Note: the PDK is modified. The flow below ran on IHP SG13G2 with a modified .lib file, in which the cells' delays, pin capacitances and power were randomly rescaled. The results are therefore not those of the original IHP SG13G2. The other PDK files (.lef, .gds, wire RC) are unchanged.

$ cat config.mk
export PLATFORM = ihp-sg13g2
export DESIGN_NAME = lc3_trap_stack_ctrl
export DESIGN_NICKNAME = d
export VERILOG_FILES = /design/src/rtl/lc3_trap_stack_ctrl.sv
export SDC_FILE = /design/constraint.sdc
export NUM_CORES = 1
export LEC_CHECK = 0
export BUFFER_PORTS_ARGS = -buffer_cell sg13g2_buf_2
export CAP_MARGIN = 20
export CORE_MARGIN = 24
export CORE_UTILIZATION = 45
export CTS_CLUSTER_SIZE = 8
export DETAILED_ROUTE_END_ITERATION = 12
export GPL_ROUTABILITY_DRIVEN = 1
export LIB_FILES = /design/modified/sg13g2_stdcell_typ_1p20V_25C.lib
export PLACE_DENSITY = 0.84
export SYNTH_ARGS = -nofsm -noshare
export SYNTH_HDL_FRONTEND = slang
export SYNTH_SLANG_ARGS = --single-unit
$ cat constraint.sdc
create_clock -name clk -period 1.2 [get_ports clk]
set_clock_uncertainty 0.2 [all_clocks]
set_input_delay 0.06 -clock clk [delete_from_list [all_inputs] [get_ports clk]]
set_output_delay 0.06 -clock clk [all_outputs]
set_load 0.01 [all_outputs]
$ cat src/rtl/lc3_trap_stack_ctrl.sv
// lc3_trap_stack_ctrl
//   Sequencer for LC-3 interrupt entry and RTI. The main control FSM hands
//   control to this block at an instruction boundary. It drives the SP unit
//   (SavedUSP/SavedSSP strobes, SP mux, SP bus gate) and the bus, register,
//   MAR/MDR, memory, PC and PSR strobes. Entry pushes PSR then PC onto the
//   supervisor stack and loads PC from the vector table. RTI pops PC then
//   PSR and swaps the user stack back in when the restored PSR is user mode.
// Ports
//   clk, reset              clock, async active-high reset
//   int_req/_vector/_priority  requesting device (level)
//   rti_req                 decoded RTI, held until done
//   psr_priv, psr_pri       current PSR[15], PSR[10:8]
//   mem_ready               memory access complete
//   int_ack, busy, done     handshake / status
//   ld_*, gate_*, spmux, mem_en, mem_we  datapath strobes
//   vector_addr, new_priority  latched vector table address / priority
module lc3_trap_stack_ctrl #(
  parameter logic [7:0] VEC_TABLE_HI = 8'h01,
  parameter logic [7:0] PRIV_VECTOR  = 8'h00
) (
  input  logic        clk,
  input  logic        reset,
  input  logic        int_req,
  input  logic [7:0]  int_vector,
  input  logic [2:0]  int_priority,
  input  logic        rti_req,
  input  logic        psr_priv,
  input  logic [2:0]  psr_pri,
  input  logic        mem_ready,
  output logic        int_ack,
  output logic        busy,
  output logic        done,
  output logic        ld_saved_usp,
  output logic        ld_saved_ssp,
  output logic [1:0]  spmux,
  output logic        gate_sp,
  output logic        gate_r6,
  output logic        ld_r6,
  output logic        gate_psr,
  output logic        gate_pc,
  output logic        gate_mdr,
  output logic        gate_vec,
  output logic [15:0] vector_addr,
  output logic        ld_mar,
  output logic        ld_mdr,
  output logic        mem_en,
  output logic        mem_we,
  output logic        ld_pc,
  output logic        ld_psr,
  output logic        ld_psr_int,
  output logic [2:0]  new_priority
);

  typedef enum logic [4:0] {
    IDLE, I_SW, I_DEC1, I_WPSR, I_WR1, I_DEC2, I_WPC, I_WR2, I_VEC, I_RD,
    I_LDPC, R_MAR1, R_RD1, R_PC, R_INC1, R_RD2, R_PSR, R_INC2, R_SW, DONE
  } state_t;

  typedef struct packed {
    logic       usp, ssp;
    logic [1:0] mux;
    logic       gsp, gr6, lr6, gpsr, gpc, gmdr, gvec;
    logic       mar, mdr, men, mwe, lpc, lpsr, lpsri;
  } strb_t;

  localparam logic [1:0] SP_USP = 2'b00, SP_INC = 2'b01,
                         SP_DEC = 2'b10, SP_SSP = 2'b11;

  state_t      state;
  logic [15:0] va_q;
  logic [2:0]  pri_q;
  logic        ack_q;
  strb_t       s;

  wire int_ok = int_req && (int_priority > psr_pri);

  // vector_addr is held as a full register so it reads 0 out of reset and
  // {VEC_TABLE_HI, vector} from the first acceptance onward.
  always_ff @(posedge clk or posedge reset) begin
    if (reset) begin
      state <= IDLE;
      va_q  <= '0;
      pri_q <= '0;
      ack_q <= 1'b0;
    end else begin
      ack_q <= 1'b0;
      case (state)
        IDLE: begin
          if (int_ok) begin
            // interrupt wins over a simultaneous RTI; RTI stays held and is
            // picked up again once this sequence returns to IDLE
            ack_q <= 1'b1;
            va_q  <= {VEC_TABLE_HI, int_vector};
            pri_q <= int_priority;
            state <= psr_priv ? I_SW : I_DEC1;
          end else if (rti_req) begin
            if (psr_priv) begin
              // RTI in user mode: privilege-violation exception
              va_q  <= {VEC_TABLE_HI, PRIV_VECTOR};
              pri_q <= psr_pri;
              state <= I_SW;
            end else begin
              state <= R_MAR1;
            end
          end
        end
        I_SW:   state <= I_DEC1;
        I_DEC1: state <= I_WPSR;
        I_WPSR: state <= I_WR1;
        I_WR1:  if (mem_ready) state <= I_DEC2;
        I_DEC2: state <= I_WPC;
        I_WPC:  state <= I_WR2;
        I_WR2:  if (mem_ready) state <= I_VEC;
        I_VEC:  state <= I_RD;
        I_RD:   if (mem_ready) state <= I_LDPC;
        I_LDPC: state <= DONE;
        R_MAR1: state <= R_RD1;
        R_RD1:  if (mem_ready) state <= R_PC;
        R_PC:   state <= R_INC1;
        R_INC1: state <= R_RD2;
        R_RD2:  if (mem_ready) state <= R_PSR;
        R_PSR:  state <= R_INC2;
        R_INC2: state <= R_SW;
        R_SW:   state <= DONE;
        DONE:   state <= IDLE;
        default: state <= IDLE;
      endcase
    end
  end

  // Moore strobe decode; R_SW alone looks at psr_priv, which by then is the
  // PSR just popped off the stack.
  always_comb begin
    s = '0;
    case (state)
      I_SW:   begin s.usp = 1'b1; s.mux = SP_SSP; s.gsp = 1'b1; s.lr6 = 1'b1; end
      I_DEC1,
      I_DEC2: begin s.mux = SP_DEC; s.gsp = 1'b1; s.lr6 = 1'b1; s.mar = 1'b1; end
      I_WPSR: begin s.gpsr = 1'b1; s.mdr = 1'b1; end
      I_WR1,
      I_WR2:  begin s.men = 1'b1; s.mwe = 1'b1; end
      I_WPC:  begin s.gpc = 1'b1; s.mdr = 1'b1; end
      I_VEC:  begin s.gvec = 1'b1; s.mar = 1'b1; s.lpsri = 1'b1; end
      I_RD,
      R_RD1,
      R_RD2:  begin s.men = 1'b1; s.mdr = 1'b1; end
      I_LDPC,
      R_PC:   begin s.gmdr = 1'b1; s.lpc = 1'b1; end
      R_MAR1: begin s.gr6 = 1'b1; s.mar = 1'b1; end
      R_INC1: begin s.mux = SP_INC; s.gsp = 1'b1; s.lr6 = 1'b1; s.mar = 1'b1; end
      R_PSR:  begin s.gmdr = 1'b1; s.lpsr = 1'b1; end
      R_INC2: begin s.mux = SP_INC; s.gsp = 1'b1; s.lr6 = 1'b1; end
      R_SW:   if (psr_priv) begin
                s.ssp = 1'b1; s.mux = SP_USP; s.gsp = 1'b1; s.lr6 = 1'b1;
              end
      default: s = '0;
    endcase
  end

  assign int_ack      = ack_q;
  assign busy         = (state != IDLE);
  assign done         = (state == DONE);
  assign ld_saved_usp = s.usp;
  assign ld_saved_ssp = s.ssp;
  assign spmux        = s.mux;
  assign gate_sp      = s.gsp;
  assign gate_r6      = s.gr6;
  assign ld_r6        = s.lr6;
  assign gate_psr     = s.gpsr;
  assign gate_pc      = s.gpc;
  assign gate_mdr     = s.gmdr;
  assign gate_vec     = s.gvec;
  assign ld_mar       = s.mar;
  assign ld_mdr       = s.mdr;
  assign mem_en       = s.men;
  assign mem_we       = s.mwe;
  assign ld_pc        = s.lpc;
  assign ld_psr       = s.lpsr;
  assign ld_psr_int   = s.lpsri;
  assign vector_addr  = va_q;
  assign new_priority = pri_q;

endmodule

$ cat ihp-sg13g2_excerpts/config.mk
# Some lines of ihp-sg13g2/config.mk
# A value set with ?= is a default, which the design's own settings replace.
export DONT_USE_CELLS += \
sg13g2_lgcp_1 \
sg13g2_sighold \
sg13g2_slgcp_1 \
sg13g2_dfrbp_2
export MIN_ROUTING_LAYER    ?= Metal2
export MAX_ROUTING_LAYER    ?= Metal5
$ cat ihp-sg13g2_excerpts/tech.lef
# Some lines of ihp-sg13g2/lef/sg13g2_tech.lef
LAYER Metal1
  TYPE ROUTING ;
  DIRECTION HORIZONTAL ;
  PITCH 0.42 ;
  WIDTH 0.16 ;
END Metal1
LAYER Metal2
  TYPE ROUTING ;
  DIRECTION VERTICAL ;
  PITCH 0.48 ;
  WIDTH 0.20 ;
END Metal2
LAYER Metal3
  TYPE ROUTING ;
  DIRECTION HORIZONTAL ;
  PITCH 0.42 ;
  WIDTH 0.20 ;
END Metal3
LAYER Metal4
  TYPE ROUTING ;
  DIRECTION VERTICAL ;
  PITCH 0.48 ;
  WIDTH 0.20 ;
END Metal4
LAYER Metal5
  TYPE ROUTING ;
  DIRECTION HORIZONTAL ;
  PITCH 0.42 ;
  WIDTH 0.20 ;
END Metal5
# Some lines of ihp-sg13g2/lef/sg13g2_stdcell.lef
SITE CoreSite
  CLASS CORE ;
  SIZE 0.48 BY 3.78 ;
END CoreSite
$ cat ihp-sg13g2_excerpts/setRC.tcl
# Some lines of ihp-sg13g2/setRC.tcl
# Resistance in kohm and capacitance in pF, per um of wire. Final timing uses extracted values instead.
set_layer_rc -layer Metal2 -resistance 2.53519E-03 -capacitance 1.69121E-04
set_layer_rc -layer Metal3 -resistance 1.54329E-03 -capacitance 1.82832E-04
set_layer_rc -layer Metal4 -resistance 6.31424E-04 -capacitance 1.66454E-04
set_layer_rc -layer Metal5 -resistance 6.84051E-04 -capacitance 8.57431E-05
set_wire_rc -signal -resistance 2.07259E-03 -capacitance 1.73072E-04
set_wire_rc -clock -resistance 2.48603E-03 -capacitance 1.44812E-04
$ cat ihp-sg13g2_excerpts/modified/cells.lib
/* Modified .lib (not the original IHP SG13G2 values) */
/* An excerpt, not the whole library; the values are the modified ones that the flow read. Cells:
   for some kinds of gate, the type with the most instances after synthesis of run 1. Some cells of
   the worst setup path after layout of run 1 are included. Delay tables are given for some arcs of
   that path, cut to the rows and columns near its slews and loads. Further tables are examples,
   with their first few index points only. Other cells, attributes and tables are omitted. */
/* /design/modified/sg13g2_stdcell_typ_1p20V_25C.lib (modified) */
library (sg13g2_stdcell_typ_1p20V_25C) {
  delay_model : table_lookup;
  capacitive_load_unit (1,pf);
  leakage_power_unit : "1pW";
  time_unit : "1ns";
  voltage_unit : "1V";
  nom_voltage : 1.2;
  power_lut_template (POWER_7x7ds1) {
    variable_1 : input_transition_time;
    variable_2 : total_output_net_capacitance;
  }
  lu_table_template (TIMING_DELAY_7x7ds1) {
    variable_1 : input_net_transition;
    variable_2 : total_output_net_capacitance;
  }
  power_lut_template (passive_POWER_7x1ds1) {
    variable_1 : input_transition_time;
  }
  cell (sg13g2_a21oi_1) {
    area : 9.072;
    cell_leakage_power : 72.1205;
    pin (Y) {
      direction : "output";
      function : "!((A1*A2)+B1)";
      timing () {
        related_pin : "A2";
        timing_sense : negative_unate;
        timing_type : combinational;
        cell_fall (TIMING_DELAY_7x7ds1) {
          index_1 ("0.0186, 0.0966, 0.174");
          index_2 ("0.001, 0.0234");
          values ( \
            "0.0354184, 0.111977", \
            "0.0587454, 0.142222", \
            "0.0740793, 0.168418" \
          );
        }
      }
    }
    pin (A1) {
      direction : "input";
      capacitance : 0.00280295;
    }
    pin (A2) {
      direction : "input";
      capacitance : 0.00283603;
    }
    pin (B1) {
      direction : "input";
      capacitance : 0.00267681;
    }
  }
  cell (sg13g2_and2_1) {
    area : 9.072;
    cell_leakage_power : 82.566;
    pin (X) {
      direction : "output";
      function : "(A*B)";
      timing () {
        related_pin : "A";
        timing_sense : positive_unate;
        timing_type : combinational;
        cell_rise (TIMING_DELAY_7x7ds1) {
          index_1 ("0.0186, 0.0966");
          index_2 ("0.001, 0.0234");
          values ( \
            "0.0470712, 0.0959082", \
            "0.0699259, 0.119454" \
          );
        }
      }
    }
    pin (A) {
      direction : "input";
      capacitance : 0.00287309;
    }
    pin (B) {
      direction : "input";
      capacitance : 0.00286582;
    }
  }
  cell (sg13g2_buf_1) {
    area : 7.2576;
    cell_leakage_power : 55.1585;
    pin (X) {
      direction : "output";
      function : "A";
    }
    pin (A) {
      direction : "input";
      capacitance : 0.00199178;
    }
  }
  cell (sg13g2_buf_2) {
    area : 9.072;
    pin (X) {
      direction : "output";
      function : "A";
      timing () {
        related_pin : "A";
        timing_sense : positive_unate;
        timing_type : combinational;
        cell_rise (TIMING_DELAY_7x7ds1) {
          index_1 ("0.0966, 0.174, 0.3294");
          index_2 ("0.001, 0.0468, 0.078");
          values ( \
            "0.0963137, 0.169665, 0.214693", \
            "0.121265, 0.196142, 0.241239", \
            "0.157376, 0.236609, 0.280972" \
          );
        }
      }
    }
    pin (A) {
      direction : "input";
      capacitance : 0.00230495;
    }
  }
  cell (sg13g2_buf_8) {
    area : 23.5872;
    pin (X) {
      direction : "output";
      function : "A";
      timing () {
        related_pin : "A";
        timing_sense : positive_unate;
        timing_type : combinational;
        cell_rise (TIMING_DELAY_7x7ds1) {
          index_1 ("0.0186, 0.0966");
          index_2 ("0.001, 0.1872");
          values ( \
            "0.0575465, 0.132572", \
            "0.0964889, 0.172726" \
          );
        }
      }
    }
    pin (A) {
      direction : "input";
      capacitance : 0.00753789;
    }
  }
  cell (sg13g2_dfrbpq_1) {
    area : 48.9888;
    cell_leakage_power : 183.786;
    pin (Q) {
      direction : "output";
      function : "IQ";
    }
    pin (CLK) {
      direction : "input";
      capacitance : 0.0025758;
      internal_power () {
        rise_power (passive_POWER_7x1ds1) {
          index_1 ("0.0186, 0.0966");
          values ( \
            "0.0082851, 0.00799537" \
          );
        }
      }
    }
    pin (D) {
      direction : "input";
      capacitance : 0.00132025;
    }
    pin (RESET_B) {
      direction : "input";
      capacitance : 0.00473059;
    }
    ff (IQ,IQN) {
      clear : "RESET_B'";
      clocked_on : "CLK";
      next_state : "D";
    }
  }
  cell (sg13g2_dfrbpq_2) {
    area : 50.8032;
    pin (Q) {
      direction : "output";
      function : "IQ";
      timing () {
        related_pin : "CLK";
        timing_sense : non_unate;
        timing_type : rising_edge;
        cell_rise (TIMING_DELAY_7x7ds1) {
          index_1 ("0.0186, 0.0966, 0.174");
          index_2 ("0.001, 0.0468, 0.078");
          values ( \
            "0.149056, 0.212928, 0.251696", \
            "0.182475, 0.246339, 0.285077", \
            "0.205336, 0.269186, 0.307887" \
          );
        }
      }
    }
    pin (CLK) {
      direction : "input";
      capacitance : 0.00258453;
    }
    pin (D) {
      direction : "input";
      capacitance : 0.00132365;
    }
    pin (RESET_B) {
      direction : "input";
      capacitance : 0.00477157;
    }
    ff (IQ,IQN) {
      clear : "RESET_B'";
      clocked_on : "CLK";
      next_state : "D";
    }
  }
  cell (sg13g2_inv_1) {
    area : 5.4432;
    cell_leakage_power : 42.2121;
    pin (Y) {
      direction : "output";
      function : "!(A)";
      timing () {
        related_pin : "A";
        timing_sense : negative_unate;
        timing_type : combinational;
        cell_rise (TIMING_DELAY_7x7ds1) {
          index_1 ("0.0186, 0.0966, 0.174");
          index_2 ("0.001, 0.0234");
          values ( \
            "0.0213873, 0.0882928", \
            "0.0414267, 0.132474", \
            "0.0514377, 0.167471" \
          );
        }
      }
    }
    pin (A) {
      direction : "input";
      capacitance : 0.00309685;
    }
  }
  cell (sg13g2_mux2_1) {
    area : 18.144;
    cell_leakage_power : 123.169;
    pin (X) {
      direction : "output";
      function : "(!S*A0)+(S*A1)";
      timing () {
        related_pin : "A0";
        timing_sense : positive_unate;
        timing_type : combinational;
        cell_rise (TIMING_DELAY_7x7ds1) {
          index_1 ("0.0186, 0.0966, 0.174");
          index_2 ("0.001, 0.0234");
          values ( \
            "0.0824283, 0.156109", \
            "0.119481, 0.193509", \
            "0.144695, 0.219655" \
          );
        }
      }
      internal_power () {
        related_pin : "S";
        rise_power (POWER_7x7ds1) {
          index_1 ("0.0186, 0.0966, 0.174");
          index_2 ("0.001, 0.0234");
          values ( \
            "0.00835063, 0.00870078", \
            "0.0082666, 0.00859899", \
            "0.00823789, 0.00850515" \
          );
        }
      }
    }
    pin (A0) {
      direction : "input";
      capacitance : 0.00336447;
    }
    pin (A1) {
      direction : "input";
      capacitance : 0.00349038;
    }
    pin (S) {
      direction : "input";
      capacitance : 0.00611088;
    }
  }
  cell (sg13g2_nand2_2) {
    area : 10.8864;
    pin (Y) {
      direction : "output";
      function : "!(A*B)";
      timing () {
        related_pin : "B";
        timing_sense : negative_unate;
        timing_type : combinational;
        cell_fall (TIMING_DELAY_7x7ds1) {
          index_1 ("0.0186, 0.0966, 0.174");
          index_2 ("0.001, 0.0468");
          values ( \
            "0.0254902, 0.101221", \
            "0.0435902, 0.129316", \
            "0.053752, 0.153294" \
          );
        }
      }
    }
    pin (A) {
      direction : "input";
      capacitance : 0.00475288;
    }
    pin (B) {
      direction : "input";
      capacitance : 0.00485616;
    }
  }
  cell (sg13g2_nand3_1) {
    area : 9.072;
    cell_leakage_power : 31.3865;
    pin (Y) {
      direction : "output";
      function : "!(A*B*C)";
    }
    pin (A) {
      direction : "input";
      capacitance : 0.0024478;
    }
    pin (B) {
      direction : "input";
      capacitance : 0.00255807;
    }
    pin (C) {
      direction : "input";
      capacitance : 0.00253229;
    }
  }
  cell (sg13g2_nor2_1) {
    area : 7.2576;
    cell_leakage_power : 38.1448;
    pin (Y) {
      direction : "output";
      function : "!(A+B)";
      timing () {
        related_pin : "A";
        timing_sense : negative_unate;
        timing_type : combinational;
        cell_rise (TIMING_DELAY_7x7ds1) {
          index_1 ("0.0186, 0.0966, 0.174");
          index_2 ("0.001, 0.0234, 0.039");
          values ( \
            "0.0343973, 0.141792, 0.215411", \
            "0.0538007, 0.167313, 0.241179", \
            "0.0643438, 0.189581, 0.264389" \
          );
        }
      }
    }
    pin (A) {
      direction : "input";
      capacitance : 0.00282783;
    }
    pin (B) {
      direction : "input";
      capacitance : 0.00271473;
    }
  }
  cell (sg13g2_o21ai_1) {
    area : 9.072;
    cell_leakage_power : 58.2544;
    pin (Y) {
      direction : "output";
      function : "!((A1+A2)*B1)";
      timing () {
        related_pin : "A1";
        timing_sense : negative_unate;
        timing_type : combinational;
        cell_rise (TIMING_DELAY_7x7ds1) {
          index_1 ("0.0186, 0.0966, 0.174");
          index_2 ("0.001, 0.0234");
          values ( \
            "0.0568153, 0.190083", \
            "0.0810461, 0.217627", \
            "0.0968014, 0.2412" \
          );
        }
      }
      timing () {
        related_pin : "A2";
        timing_sense : negative_unate;
        timing_type : combinational;
        cell_rise (TIMING_DELAY_7x7ds1) {
          index_1 ("0.0186, 0.0966, 0.174");
          index_2 ("0.001, 0.0234, 0.039");
          values ( \
            "0.0497112, 0.183909, 0.275176", \
            "0.0747128, 0.214193, 0.305759", \
            "0.0922607, 0.243776, 0.335713" \
          );
        }
      }
      internal_power () {
        related_pin : "B1";
        rise_power (POWER_7x7ds1) {
          index_1 ("0.0186, 0.0966");
          index_2 ("0.001, 0.0234, 0.039");
          values ( \
            "0.0014327, 0.00186716, 0.00186071", \
            "0.00130295, 0.00166749, 0.00170045" \
          );
        }
      }
    }
    pin (A1) {
      direction : "input";
      capacitance : 0.00323669;
    }
    pin (A2) {
      direction : "input";
      capacitance : 0.00320698;
    }
    pin (B1) {
      direction : "input";
      capacitance : 0.00308124;
    }
  }
  cell (sg13g2_or2_1) {
    area : 9.072;
    cell_leakage_power : 45.958;
    pin (X) {
      direction : "output";
      function : "(A+B)";
      timing () {
        related_pin : "A";
        timing_sense : positive_unate;
        timing_type : combinational;
        cell_rise (TIMING_DELAY_7x7ds1) {
          index_1 ("0.0186, 0.0966, 0.174");
          index_2 ("0.001, 0.0234, 0.039");
          values ( \
            "0.0450934, 0.0978728, 0.132619", \
            "0.0748243, 0.128022, 0.162811", \
            "0.0939976, 0.147891, 0.182647" \
          );
        }
      }
    }
    pin (A) {
      direction : "input";
      capacitance : 0.00298719;
    }
    pin (B) {
      direction : "input";
      capacitance : 0.00277952;
    }
  }
  cell (sg13g2_tielo) {
    area : 7.2576;
    cell_leakage_power : 23.1392;
    pin (L_LO) {
      direction : "output";
      function : "0";
    }
  }
  cell (sg13g2_xor2_1) {
    area : 14.5152;
    cell_leakage_power : 70.2305;
    pin (X) {
      direction : "output";
      function : "(A^B)";
      timing () {
        related_pin : "A";
        timing_sense : non_unate;
        timing_type : combinational;
        cell_rise (TIMING_DELAY_7x7ds1) {
          index_1 ("0.0186, 0.0966, 0.174");
          index_2 ("0.001, 0.0234");
          values ( \
            "0.0505045, 0.163974", \
            "0.0751121, 0.19244", \
            "0.090171, 0.216402" \
          );
        }
      }
    }
    pin (A) {
      direction : "input";
      capacitance : 0.00545801;
    }
    pin (B) {
      direction : "input";
      capacitance : 0.00487883;
    }
  }
}
Results with the modified .lib:
# After elaboration in Yosys (flattened, before gate mapping)
# Index checks and enable logic that the tools add are counted.
# totals
ff_bits	25
latch_bits	0
mem_bits_rw	0
rom_bits	0
input_bits	20
out_inout_bits	40
memories	0
# op_classes
addsub	0
multipliers	0
div_mod_pow	0
magnitude_cmp	1
eq_ne	25
n_shift	0
mux	35
bitwise	0
reduce_logical	17
# op_table
operator	n
5-bit case mux with 18 select lines	1
16-bit 2-to-1 mux	3
5-bit by 4-bit equality test with 1-bit output, second input constant	8
5-bit 2-to-1 mux	7
5-bit by 3-bit equality test with 1-bit output, second input constant	4
5-bit equality test, second input constant	4
5-bit OR reduction	4
1-bit 2-to-1 mux	16
3-bit case mux with 4 select lines	1
5-bit by 2-bit equality test with 1-bit output, second input constant	2
2-bit inequality test, second input constant	5
2-bit OR reduction	5
3-bit 2-to-1 mux	3
4-bit 2-to-1 mux	2
6-bit AND reduction	1
5-bit by 1-bit equality test with 1-bit output, second input constant	1
5-bit zero test	1
5-bit nonzero test	1
2-bit nonzero test	2
3-bit greater-than comparator	1
3-bit inequality test, second input constant	1
3-bit AND reduction	1
3-bit OR reduction	1
2-bit 2-to-1 mux	1
2 further kinds	2

# Depth between registers and ports, before layout
# Gate-level depths: netlist of run 1.
# logic_depth
word_depth	4
mapped_depth	8

# Least setup slack after synthesis of run 1
# Ideal clock, no wire load.
# synth_timing
kind	register to register
start	register state[2]
end	register state[0]
setup_ps	110
arrival_time_ps	994
path_slack_ps	-104
stages_incl_launch_ff	9
cell_sequence	dfrbpq_1 -> buf_8 -> or2_1 -> buf_4 -> nor4_2 -> buf_8 -> nand2b_2 -> o21ai_1 -> mux2_1
# synth_between
elab_chain_len	3
# synth_lines
element	line	text
from (decl)	69	state_t state;
from (signal assigned)	95	state <= psr_priv ? I_SW : I_DEC1;
5-bit equality test (tied with other cells)	87	case (state)
2-bit OR reduction (no source line) (tied with other cells)	--	
5-bit case mux with 18 select lines / 6-bit AND reduction (equally long branches)	--	
# Parallel ways exist; a longest one is shown, timed or not.
# A chain may end at the register's enable or synchronous reset.

# Worst setup path after layout of run 1
# layout_timing
start	register state[1]
end	output ld_r6
# layout_between
elab_chain_len	3
# layout_lines
element	line	text
5-bit by 1-bit equality test with 1-bit output (tied with other cells)	135	case (state)
5-bit OR reduction (no source line)	--	
1-bit case mux with 2 select lines (*)	135	
to (decl)	38	output logic ld_r6,
# Mark *: on every way between the ends. The rest lies on a longest branch, timed or not.

# Cells and area after synthesis of run 1, for the excerpt's cell types
# synth_cells_by_type
cell_type	n	total_area_um2
o21ai_1	20	181.4
dfrbpq_1	18	881.8
buf_1	18	130.6
inv_1	16	87.1
nand3_1	13	117.9
nor2_1	12	87.1
mux2_1	9	163.3
a21oi_1	9	81.6
buf_8	3	70.8
and2_1	3	27.2
or2_1	3	27.2
xor2_1	2	29.0
tielo	1	7.3
types not in the excerpt (15)	37	404.5
total	164	2296.9

# Worst setup path after layout of run 1, arc by arc
# Extracted parasitics: loads include the wires, and delays are computed at the effective capacitance, not at the whole load.
# layout_launch
kind	register to output
launch_clock_arrival_ns	0.1870
# layout_arcs
cell_type	pins	edge_in_out	input_wire_delay_ns	input_slew_ns	load_cap_pF	arc_delay_ns
dfrbpq_2	CLK to Q	rise to rise	0.0000	0.0407	0.0319	0.2010
buf_8	A to X	rise to rise	0.0011	0.0674	0.0409	0.0979
nand2_2	B to Y	rise to fall	0.0004	0.0355	0.0149	0.0529
o21ai_1	A1 to Y	fall to rise	0.0002	0.0473	0.0116	0.1295
a21oi_1	A2 to Y	rise to fall	0.0001	0.1236	0.0038	0.0748
o21ai_1	A2 to Y	fall to rise	0.0000	0.0429	0.0083	0.1018
buf_2	A to X	rise to rise	0.0001	0.0991	0.0164	0.1217
# layout_path_end
arrival_time_ns	0.9688
t_required_ns	0.9400
path_slack_ns	-0.0288

Results with the modified .lib:
==> impl_metrics.ini, run 1 <==
[setup_path]
worst-path-buf-inv = 2
r2r_slack_ns = -0.03
crit_type = flip-flop to output pin
worstPathRequired_ns = 0.94
cp_slowest_cell = dfrbpq_2
crit_chain = buf_8 > nand2_2 > o21ai_1 > a21oi_1 > o21ai_1 > buf_2
cp_top_family = compound AO/OA/AOI/OAI gates
startpoint_type = flip-flop
arrival_ns = 0.97
cp_max_fo = 4
end_kind = output pin
path_common_cell = o21ai_1
slowest_delay_ns = 0.20

[floorplanning]
ios = 60
dieWidth_um = 119.4
fp.dieH_um = 119.4
design.core.area_um2 = 4834
tap-cell-count = 0
start_util = 0.4752
die_area_um2 = 14270
rows = 18

[detailed_routing]
drt_iter0_drc = 204
wl_per_cell_um = 28.54
via_per_inst = 6.056
drtPass1Iterations = 4
wirelength_mm = 7.707
drc = 0
vias = 1635
final_antenna_net_count = 0

[sta]
fmax_ghz = 0.8138
relSlewSlack = 0.8981
drv_fanout = 0
hold_slack_ns = 0.03694
worst_slack_ns = -0.02878
finalSetupViolCount = 8
fin_crit_ns = 1.229
post-route-period-util = 1.024
rsz0062_at_grt = yes
slew_viol_final = 0
hold_viol = 0
max_slew.worst_pin.slew_ns = 0.2554

[yosys]
ys_warn_count = 1
synthesis.area_um2 = 2297
synth_cell_type_count = 28
synthCells = 164
avgSynthCellArea_um2 = 14.01
ys_seq_area_frac = 0.3839
ys_seq_elements = 18

[power]
p_per_area_nw_per_um2 = 928.5
peakVddDrop_uv = 4671
internal-power_uw = 2000
comb_power_share = 0.628
clockPowerShare = 0.078
switching_share = 0.4080
power_frac_seq = 0.294
p_sw_uw = 1378
p_leak_uw = 0.05011

[status]
status = finished with violations
violations = setup timing

[placement]
port_buffers = 52
hpwl_mm = 4.670
placed_area_um2 = 2785
gp_congestion = 0.5265

[global_routing]
use_metal2 = 0.1844
grt_util_metal4 = 0.008670
grt_overflow = 0
grt_max_degree = 9
grt_pass1_vias = 1520
grt_pass1_wl_mm = 10.23
gr-usage-all-layers = 0.06564
use_metal3 = 0.08333
antenna_found_initial = 0
grt-busiest-layer = Metal2

[clock_tree]
clockBufferDepth = 2
cts_max_level = 2
root_buffer = buf_4
cts_buffers = 5
clock_latency_ns = 0.19
cts_sinks = 18
clk_pin_slew_worst_paths_ns = 0.04
cts_tree = built

[job]
timing.max_cap.violations = 0

[finish]
final_area_um2 = 3638
final_cell_mix = 55 x buf_2, 27 x buf_1, 20 x o21ai_1
syn_to_final_growth_pct = 58.37
final_layout_size_suffix_gt1_frac = 0.3481
final_common_cell = buf_2
diodes = 0
layout.nets = 290

[hold_path]
hold_path.class = input port to flip-flop
state kept, by name, summed over array words and instances (netlist names):
signal,flops
new_priority,3
state,5
vector_addr,9
int_ack,1
per-layer routing:
metal | wire [um] | up-vias
Metal1 | - | 770
Metal2 | 4317 | 765
Metal3 | 2820 | 100
Metal4 | 569 | 0
Metal5 | 0 | -
worst register-to-register path: stages (launching register included):
cell,delay (ns)
dfrbpq_2,0.17
or2_1,0.10
nor4_2,0.19
nand2b_2,0.06
o21ai_1,0.17
mux2_1,0.22
what timing repair did:
action,4_1_cts,5_1_grt
hold buffers,19,0
endpoints found under the setup margin,8,28
hold endpoints to repair,18,0
setup buffers,2,17
gates resized for setup,22,26
pin swaps,1,11
through the flow:
stage | util | total power [uW] | TNS, ns | cells | setup WS, ns
after CTS | 0.6843 | 2915 | 0 | 253 | 0.002421
after global placement | 0.5762 | 2441 | 0 | 225 | 0.06541
after global routing | 0.7526 | 3605 | -0.8999 | 270 | -0.07613
after detailed placement | 0.5762 | 2465 | 0 | 225 | 0.02436
final | 0.7526 | 3378 | -0.1182 | 270 | -0.02878
after floorplan | - | 1910 | -0.2842 | 170 | -0.1038
cells in the mapped netlist, drive strengths merged:
cell / instances / area, um2
buf: 22 / 215.9
o21ai: 20 / 181.4
dfrbpq: 18 / 881.8
inv: 16 / 87.09
nand3: 13 / 117.9
nor2: 12 / 87.09
a21oi: 10 / 96.16
mux2: 9 / 163.3
nand2: 8 / 58.06
nand2b: 5 / 50.80
nor4: 5 / 65.32
a21o: 3 / 38.10
a22oi: 3 / 32.55
and2: 3 / 27.22
nand3b: 3 / 38.10
or2: 3 / 27.22
a221oi: 2 / 29.03
nand4: 2 / 21.77
nor3: 2 / 18.14
xor2: 2 / 29.03
and4: 1 / 14.52
nor2b: 1 / 9.072
tielo: 1 / 7.258
power groups by stage:
stage | sequential [uW] | clock [uW] | combinational [uW]
final | 994 | 263 | 2120
after global routing | 1010 | 290 | 2300
after floorplan | 969 | 0 | 941
after CTS | 970 | 255 | 1690
after global placement | 952 | 0 | 1490
after detailed placement | 962 | 0 | 1500
worst paths after layout:
| kind | from | endpoint | cells past startpoint |
|---|---|---|---|
| max in group asynchronous | reset | vector_addr[0] | 4 |
| min | int_priority[2] | int_ack | 4 |
| max | state[1] | ld_r6 | 6 |
| min reg2reg | vector_addr[8] | vector_addr[8] | 1 |
| min in group asynchronous | reset | vector_addr[4] | 3 |
| max reg2reg | state[2] | state[3] | 5 |
cell families (layout without fill, tap and decap cells):
| kind of cell | Yosys count | count (layout) | synth area share |
|---|---|---|---|
| multiplexers | 9 | 9 | 0.07109 |
| buffers and inverters | 38 | 138 | 0.1319 |
| AND/OR/NAND/NOR | 58 | 58 | 0.2330 |
| flip-flops | 18 | 18 | 0.3839 |
| other | 1 | 7 | 0.003160 |
| XOR/XNOR | 2 | 2 | 0.01264 |
| AO/OA/AOI/OAI | 38 | 38 | 0.1643 |
layout make-up:
class / instances / area, um2
Timing Repair Buffer: 115 / 1370
Clock buffer: 5 / 72.58
Clock inverter: 2 / 10.89
Fill cell: 193 / 1196
Multi-Input combinational cell: 107 / 1145
Tie cell: 7 / 50.80
Sequential cell: 18 / 889.1
Inverter: 16 / 99.79
Note: power is estimated with default switching activity, not from simulation.
==> inputs of run 2 (changes only) <==
--- a/config.mk
+++ b/config.mk
@@ -5,6 +5,7 @@
 export SDC_FILE = /design/constraint.sdc
 export NUM_CORES = 1
 export LEC_CHECK = 0
+export ABC_AREA = 1
 export BUFFER_PORTS_ARGS = -buffer_cell sg13g2_buf_2
 export CAP_MARGIN = 20
 export CORE_MARGIN = 24
@@ -14,6 +15,7 @@
 export GPL_ROUTABILITY_DRIVEN = 1
 export LIB_FILES = /design/modified/sg13g2_stdcell_typ_1p20V_25C.lib
 export PLACE_DENSITY = 0.84
+export SETUP_SLACK_MARGIN = 0.02
 export SYNTH_ARGS = -nofsm -noshare
 export SYNTH_HDL_FRONTEND = slang
 export SYNTH_SLANG_ARGS = --single-unit
Results with the modified .lib:
==> run 2 against run 1 <==
Effect of this change:
- sequential share of layout area grew 2.2 points
- combinational power is 30% lower
- core utilization is 6.7 points lower
- die area is 0.57% higher
- the flow finishes with violations (hold timing)
- global-route usage fell by 0.69 points
- clock power shrank 2%
- non-clock buffer count shrank 27
- sequential cell count is the same
- largest cell class is now multi-input gates
- synthesized cell count up 21%
- highest routed layer unchanged
- fmax grew 7.1%
- critical endpoint is now new_priority[0]
==> impl_metrics.ini, run 2 <==
[global_routing]
antenna_found_initial = 0
grt_pass1_vias = 1449
grt_pass1_wl_mm = 9.259
gr-usage-all-layers = 0.05879
grt_overflow = 0
grt_max_degree = 9

[clock_tree]
cts_max_level = 2
root_buffer = buf_4
clock_latency_ns = 0.18
clockBufferDepth = 2
cts_sinks = 18
cts_buffers = 5
cts_tree = built
clk_pin_slew_worst_paths_ns = 0.04

[placement]
gp_congestion = 0.5008
hpwl_mm = 4.773
dpl.cell_count = 250
port_buffers = 52

[floorplanning]
fp.dieH_um = 119.8
dieWidth_um = 119.8
start_util = 0.4765
rows = 18
die_area_um2 = 14350
design.core.area_um2 = 4866
tap-cell-count = 0
ios = 60

[setup_path]
crit_type = input port to flip-flop
r2r_end = new_priority[0]
arrival_ns = 1.02
crit_chain = dlygate4sd3_1 > buf_2 > nor2_2 > nor2_2 > nand2_2 > nand2_2 > a21oi_2 > buf_1 > nand2_1 > o21ai_1
cp_top_family = buffers and inverters
cp_max_fo = 7
r2r_cells = 7
cp_slowest_cell = dlygate4sd3_1
startpoint_type = input port
worstPathRequired_ns = 1.08
slowest_delay_ns = 0.37
end_kind = flip-flop
r2r_slack_ns = 0.12
worst-path-buf-inv = 3
reg2reg_from = state[3]

[yosys]
avgSynthCellArea_um2 = 11.71
ys_seq_area_frac = 0.3803
synth_cell_type_count = 22
ys_warn_count = 1
synth.largest_area_cell = dfrbpq_1
synthCells = 198
synth_area_leaders = dfrbpq_1 38%, nand2_1 18%, nor2_1 7.5%
yosys.area.top_type_share = 0.3803
synthMostInstantiatedCell = nand2_1
synthesis.area_um2 = 2319
synthFlopType = dfrbpq_1
ys_seq_elements = 18
yosys-top-cells-count = 56 x nand2_1, 25 x inv_1, 24 x nor2_1

[power]
comb_power_share = 0.535
p_sw_uw = 1166
peakVddDrop_uv = 12480
p_per_area_nw_per_um2 = 834.6
power_frac_seq = 0.373
internal-power_uw = 1618
clockPowerShare = 0.093
power.total_uw = 2783
switching_share = 0.4188
p_leak_uw = 0.05270

[detailed_routing]
wirelength_mm = 6.267
metal4_length_um = 131
drtPass1Iterations = 4
wl_metal3_mm = 2.173
drc = 0
wl_per_cell_um = 21.69
drt_iter0_drc = 105
vias = 1463
wl_metal2_mm = 3.961
final_antenna_net_count = 0
via_per_inst = 5.062

[status]
violations = hold timing
status = finished with violations

[finish]
final_core_util = 0.6853
syn_to_final_growth_pct = 43.82
diodes = 0
final_cell_mix = 54 x nand2_1, 53 x buf_2, 27 x inv_1
final_layout_size_suffix_gt1_frac = 0.3253
final_cells = 289
final_common_cell = nand2_1
largest_register_ffs = 9
layout.nets = 309

[hold_path]
hold_depth = 5
hold_path.class = input port to flip-flop
worst_hold_path.endpoint = int_ack
min_from = int_priority[2]

[sta]
hold_slack_ns = -0.04223
max_slew.worst_pin.slew_ns = 0.1605
hold_viol = 1
drv_fanout = 0
fin_crit_ns = 1.147
slew_viol_final = 0
finalSetupTns_ns = 0
relSlewSlack = 0.9360
post-route-period-util = 0.9560
finalSetupViolCount = 0
fmax_ghz = 0.8717

[job]
timing.max_cap.violations = 0
[run 2: layout make-up]
cell class	count	area [um2]
Clock buffer	5	72.58
Tie cell	7	50.80
Fill cell	233	1531
Sequential cell	18	887.2
Clock inverter	2	10.89
Timing Repair Buffer	88	947.1
Multi-Input combinational cell	138	1183
Inverter	31	183.3
[run 2: power groups by stage]
stage | Sequential, uW | Clock, uW | Combinational [uW]
finish | 1040 | 258 | 1490
global route | 1060 | 286 | 1680
CTS | 1030 | 258 | 1390
detailed placement | 1040 | 0 | 1360
global placement | 1030 | 0 | 1340
floorplan | 1050 | 0 | 778
[run 2: how the worst max path moves through the flow]
stage	startpoint	slack [ns]	depth (start not counted)	endpoint
6_report	psr_pri[1]	0.05	10	new_priority[0]
5_1_grt	psr_pri[2]	-0.02	8	new_priority[0]
4_1_cts	psr_pri[0]	0.03	10	vector_addr[0]
3_5_place_dp	state[4]	0.13	6	vector_addr[0]
3_3_place_gp	state[4]	0.15	6	vector_addr[0]
2_1_floorplan	state[0]	0.25	9	state[0]
[run 2: tightest hold or removal path, cell delays in order]
cell     delay (ns)
buf_2          0.07
inv_2          0.03
a21oi_1        0.06
nand2_2        0.05
nor2_2         0.04
[run 2: what timing repair did]
| item | in CTS | in global routing |
|---|---|---|
| resized for setup | 1 | 13 |
| hold buffers | 17 | 2 |
| gates cloned | 0 | 0 |
| setup endpoints to repair | 3 | 21 |
| pin swaps | 0 | 4 |
| endpoints found under the hold margin | 22 | 2 |
| setup buffers | 0 | 13 |
[run 2: logic make-up after synthesis]
family / share of synthesized area
AOI/OAI and AO/OA: 0.07512
buffers and inverters: 0.1174
DFF: 0.3803
other: 0.003130
and+or+nand+nor: 0.4241
[run 2: metrics by stage]
stage                     setup WS [ns]  instance area (um2)
after CTS                       0.02814                 3155
final                           0.05286                 3335
after detailed placement         0.1325                 2792
after global placement           0.1458                 2792
after floorplan                  0.2521                 2362
after global routing           -0.02197                 3335
[run 2: per-layer routing]
| layer | vias up | share of wire | track usage |
|---|---|---|---|
| Metal1 | 787 | - | - |
| Metal4 | 0 | 0.021 | 0 |
| Metal2 | 641 | 0.63 | 0.1699 |
| Metal3 | 35 | 0.35 | 0.07675 |
| Metal5 | - | 0 | 0 |
==> inputs of run 3 (changes only) <==
--- a/config.mk
+++ b/config.mk
@@ -8,13 +8,14 @@
 export ABC_AREA = 1
 export BUFFER_PORTS_ARGS = -buffer_cell sg13g2_buf_2
 export CAP_MARGIN = 20
+export CORE_ASPECT_RATIO = 1.5
 export CORE_MARGIN = 24
-export CORE_UTILIZATION = 45
+export CORE_UTILIZATION = 40
 export CTS_CLUSTER_SIZE = 8
 export DETAILED_ROUTE_END_ITERATION = 12
 export GPL_ROUTABILITY_DRIVEN = 1
 export LIB_FILES = /design/modified/sg13g2_stdcell_typ_1p20V_25C.lib
-export PLACE_DENSITY = 0.84
+export PLACE_DENSITY = 0.76
 export SETUP_SLACK_MARGIN = 0.02
 export SYNTH_ARGS = -nofsm -noshare
 export SYNTH_HDL_FRONTEND = slang
Results with the modified .lib:
==> run 3 against run 2 <==
Effect of this change:
- the flow still finishes with violations (hold timing)
- non-clock buffer count decreased by 12
- die area rose by 8.4%
- wire length fell by 5.7%
- combinational power down 7%
- via count fell by 3.1%
- final area decreased by 4.9%
==> impl_metrics.ini, run 3 (same netlist as run 2, synthesis figures left out) <==
[power]
p_sw_uw = 1123
comb_power_share = 0.514
power_frac_seq = 0.390
p_per_area_nw_per_um2 = 849.1
peakVddDrop_uv = 18300
switching_share = 0.4169
p_leak_uw = 0.07122
internal-power_uw = 1570
clockPowerShare = 0.095

[status]
status = finished with violations
violations = hold timing

[sta]
max_slew.worst_pin.slew_ns = 0.2175
relSlewSlack = 0.9133
fmax_ghz = 0.8840
finalSetupTns_ns = 0
hold_viol = 1
hold_slack_ns = -0.02367
worst_slack_ns = 0.06881
fin_crit_ns = 1.131
slew_viol_final = 0
post-route-period-util = 0.9427
drv_fanout = 0
finalSetupViolCount = 0
rsz0062_at_grt = yes

[floorplanning]
rows = 24
tap-cell-count = 0
dieWidth_um = 110.2
design.core.area_um2 = 5617
ios = 60
start_util = 0.4128
fp.dieH_um = 141.3
die_area_um2 = 15560

[finish]
final_cell_mix = 56 x nand2_1, 53 x buf_2, 27 x inv_1
layout.nets = 297
final_common_cell = nand2_1
largest_register_ffs = 9
final_layout_size_suffix_gt1_frac = 0.3141
final_area_um2 = 3172
final_core_util = 0.5646
diodes = 0
syn_to_final_growth_pct = 36.78

[global_routing]
gr-usage-all-layers = 0.05327
antenna_found_initial = 0
grt_pass1_wl_mm = 9.050
grt_overflow = 0
grt_pass1_vias = 1428
grt_max_degree = 9

[clock_tree]
cts_tree = built
clockBufferDepth = 2
clk_pin_slew_worst_paths_ns = 0.04
clock_latency_ns = 0.18
cts_buffers = 5
cts_max_level = 2
cts_sinks = 18
root_buffer = buf_4

[detailed_routing]
vias = 1418
final_antenna_net_count = 0
drt_iter0_drc = 59
via_per_inst = 5.119
wirelength_mm = 5.911
wl_per_cell_um = 21.34
drtPass1Iterations = 4
drc = 0

[placement]
gp_congestion = 0.5392
pre_cts_ws_ns = 0.1151
placed_area_um2 = 2776
hpwl_mm = 4.821
port_buffers = 52

[setup_path]
startpoint_type = flip-flop
arrival_ns = 0.87
worstPathRequired_ns = 0.94
crit_type = flip-flop to output pin
cp_max_fo = 8
end_kind = output pin

[hold_path]
hold_path.class = input port to flip-flop

[job]
timing.max_cap.violations = 0
==> run 3: worst paths after layout <==
| path | from | end | slack [ns] | cells past startpoint |
|---|---|---|---|---|
| worst max register to register | state[4] | vector_addr[8] | 0.11 | 5 |
| worst min register to register | vector_addr[2] | vector_addr[2] | 0.07 | 2 |
| worst max-delay path | state[3] | mem_en | 0.07 | 7 |
| min in group asynchronous | reset | vector_addr[6] | 0.32 | 3 |
| worst min-delay path | int_req | vector_addr[4] | -0.02 | 7 |
| max in group asynchronous | reset | state[4] | 0.19 | 4 |
==> run 3: worst max-delay path, cell delays in order, from the launching register on <==
cell and delay, ns:
dfrbpq_2 0.20, inv_1 0.04, nand2_1 0.06, nor2_2 0.09, buf_1 0.11, nand2_2 0.05
nand3_1 0.05, buf_2 0.09
==> run 3: layout make-up <==
type	count	area, um2
fillers	329	2446
multi-input cells	138	1161
flip-flops and latches	18	890.9
repair buffers	76	802.0
inverters	31	183.3
clock buffers	5	72.58
tie cells	7	50.80
clock inverters	2	10.89
==> run 3: power by group through the flow <==
stage	Sequential [uW]	Combinational, uW	Clock, uW
after floorplan	1050	778	0
after global placement	1040	1340	0
final	1050	1390	256
after global routing	1080	1590	286
after detailed placement	1040	1340	0
after CTS	1040	1380	264
==> run 3: stage by stage <==
step                power [uW]  instances
CTS                       2679        274
global route              2957        277
finish                    2693        277
floorplan                 1831        204
global placement          2377        250
detailed placement        2382        250
==> run 3: layer usage <==
layer	routed length [um]	GRT usage	vias up	share of wire
Metal2	3144	0.1373	609	0.53
Metal4	260	0.001859	0	0.044
Metal3	2506	0.08140	48	0.42
Metal5	0	0	-	0
Metal1	-	-	761	-
==> run 3: what timing repair did <==
action	in CTS	in global routing
hold buffers	17	1
resized for setup	0	6
setup endpoints to repair	0	11
hold endpoints to repair	19	2
setup buffers	0	3
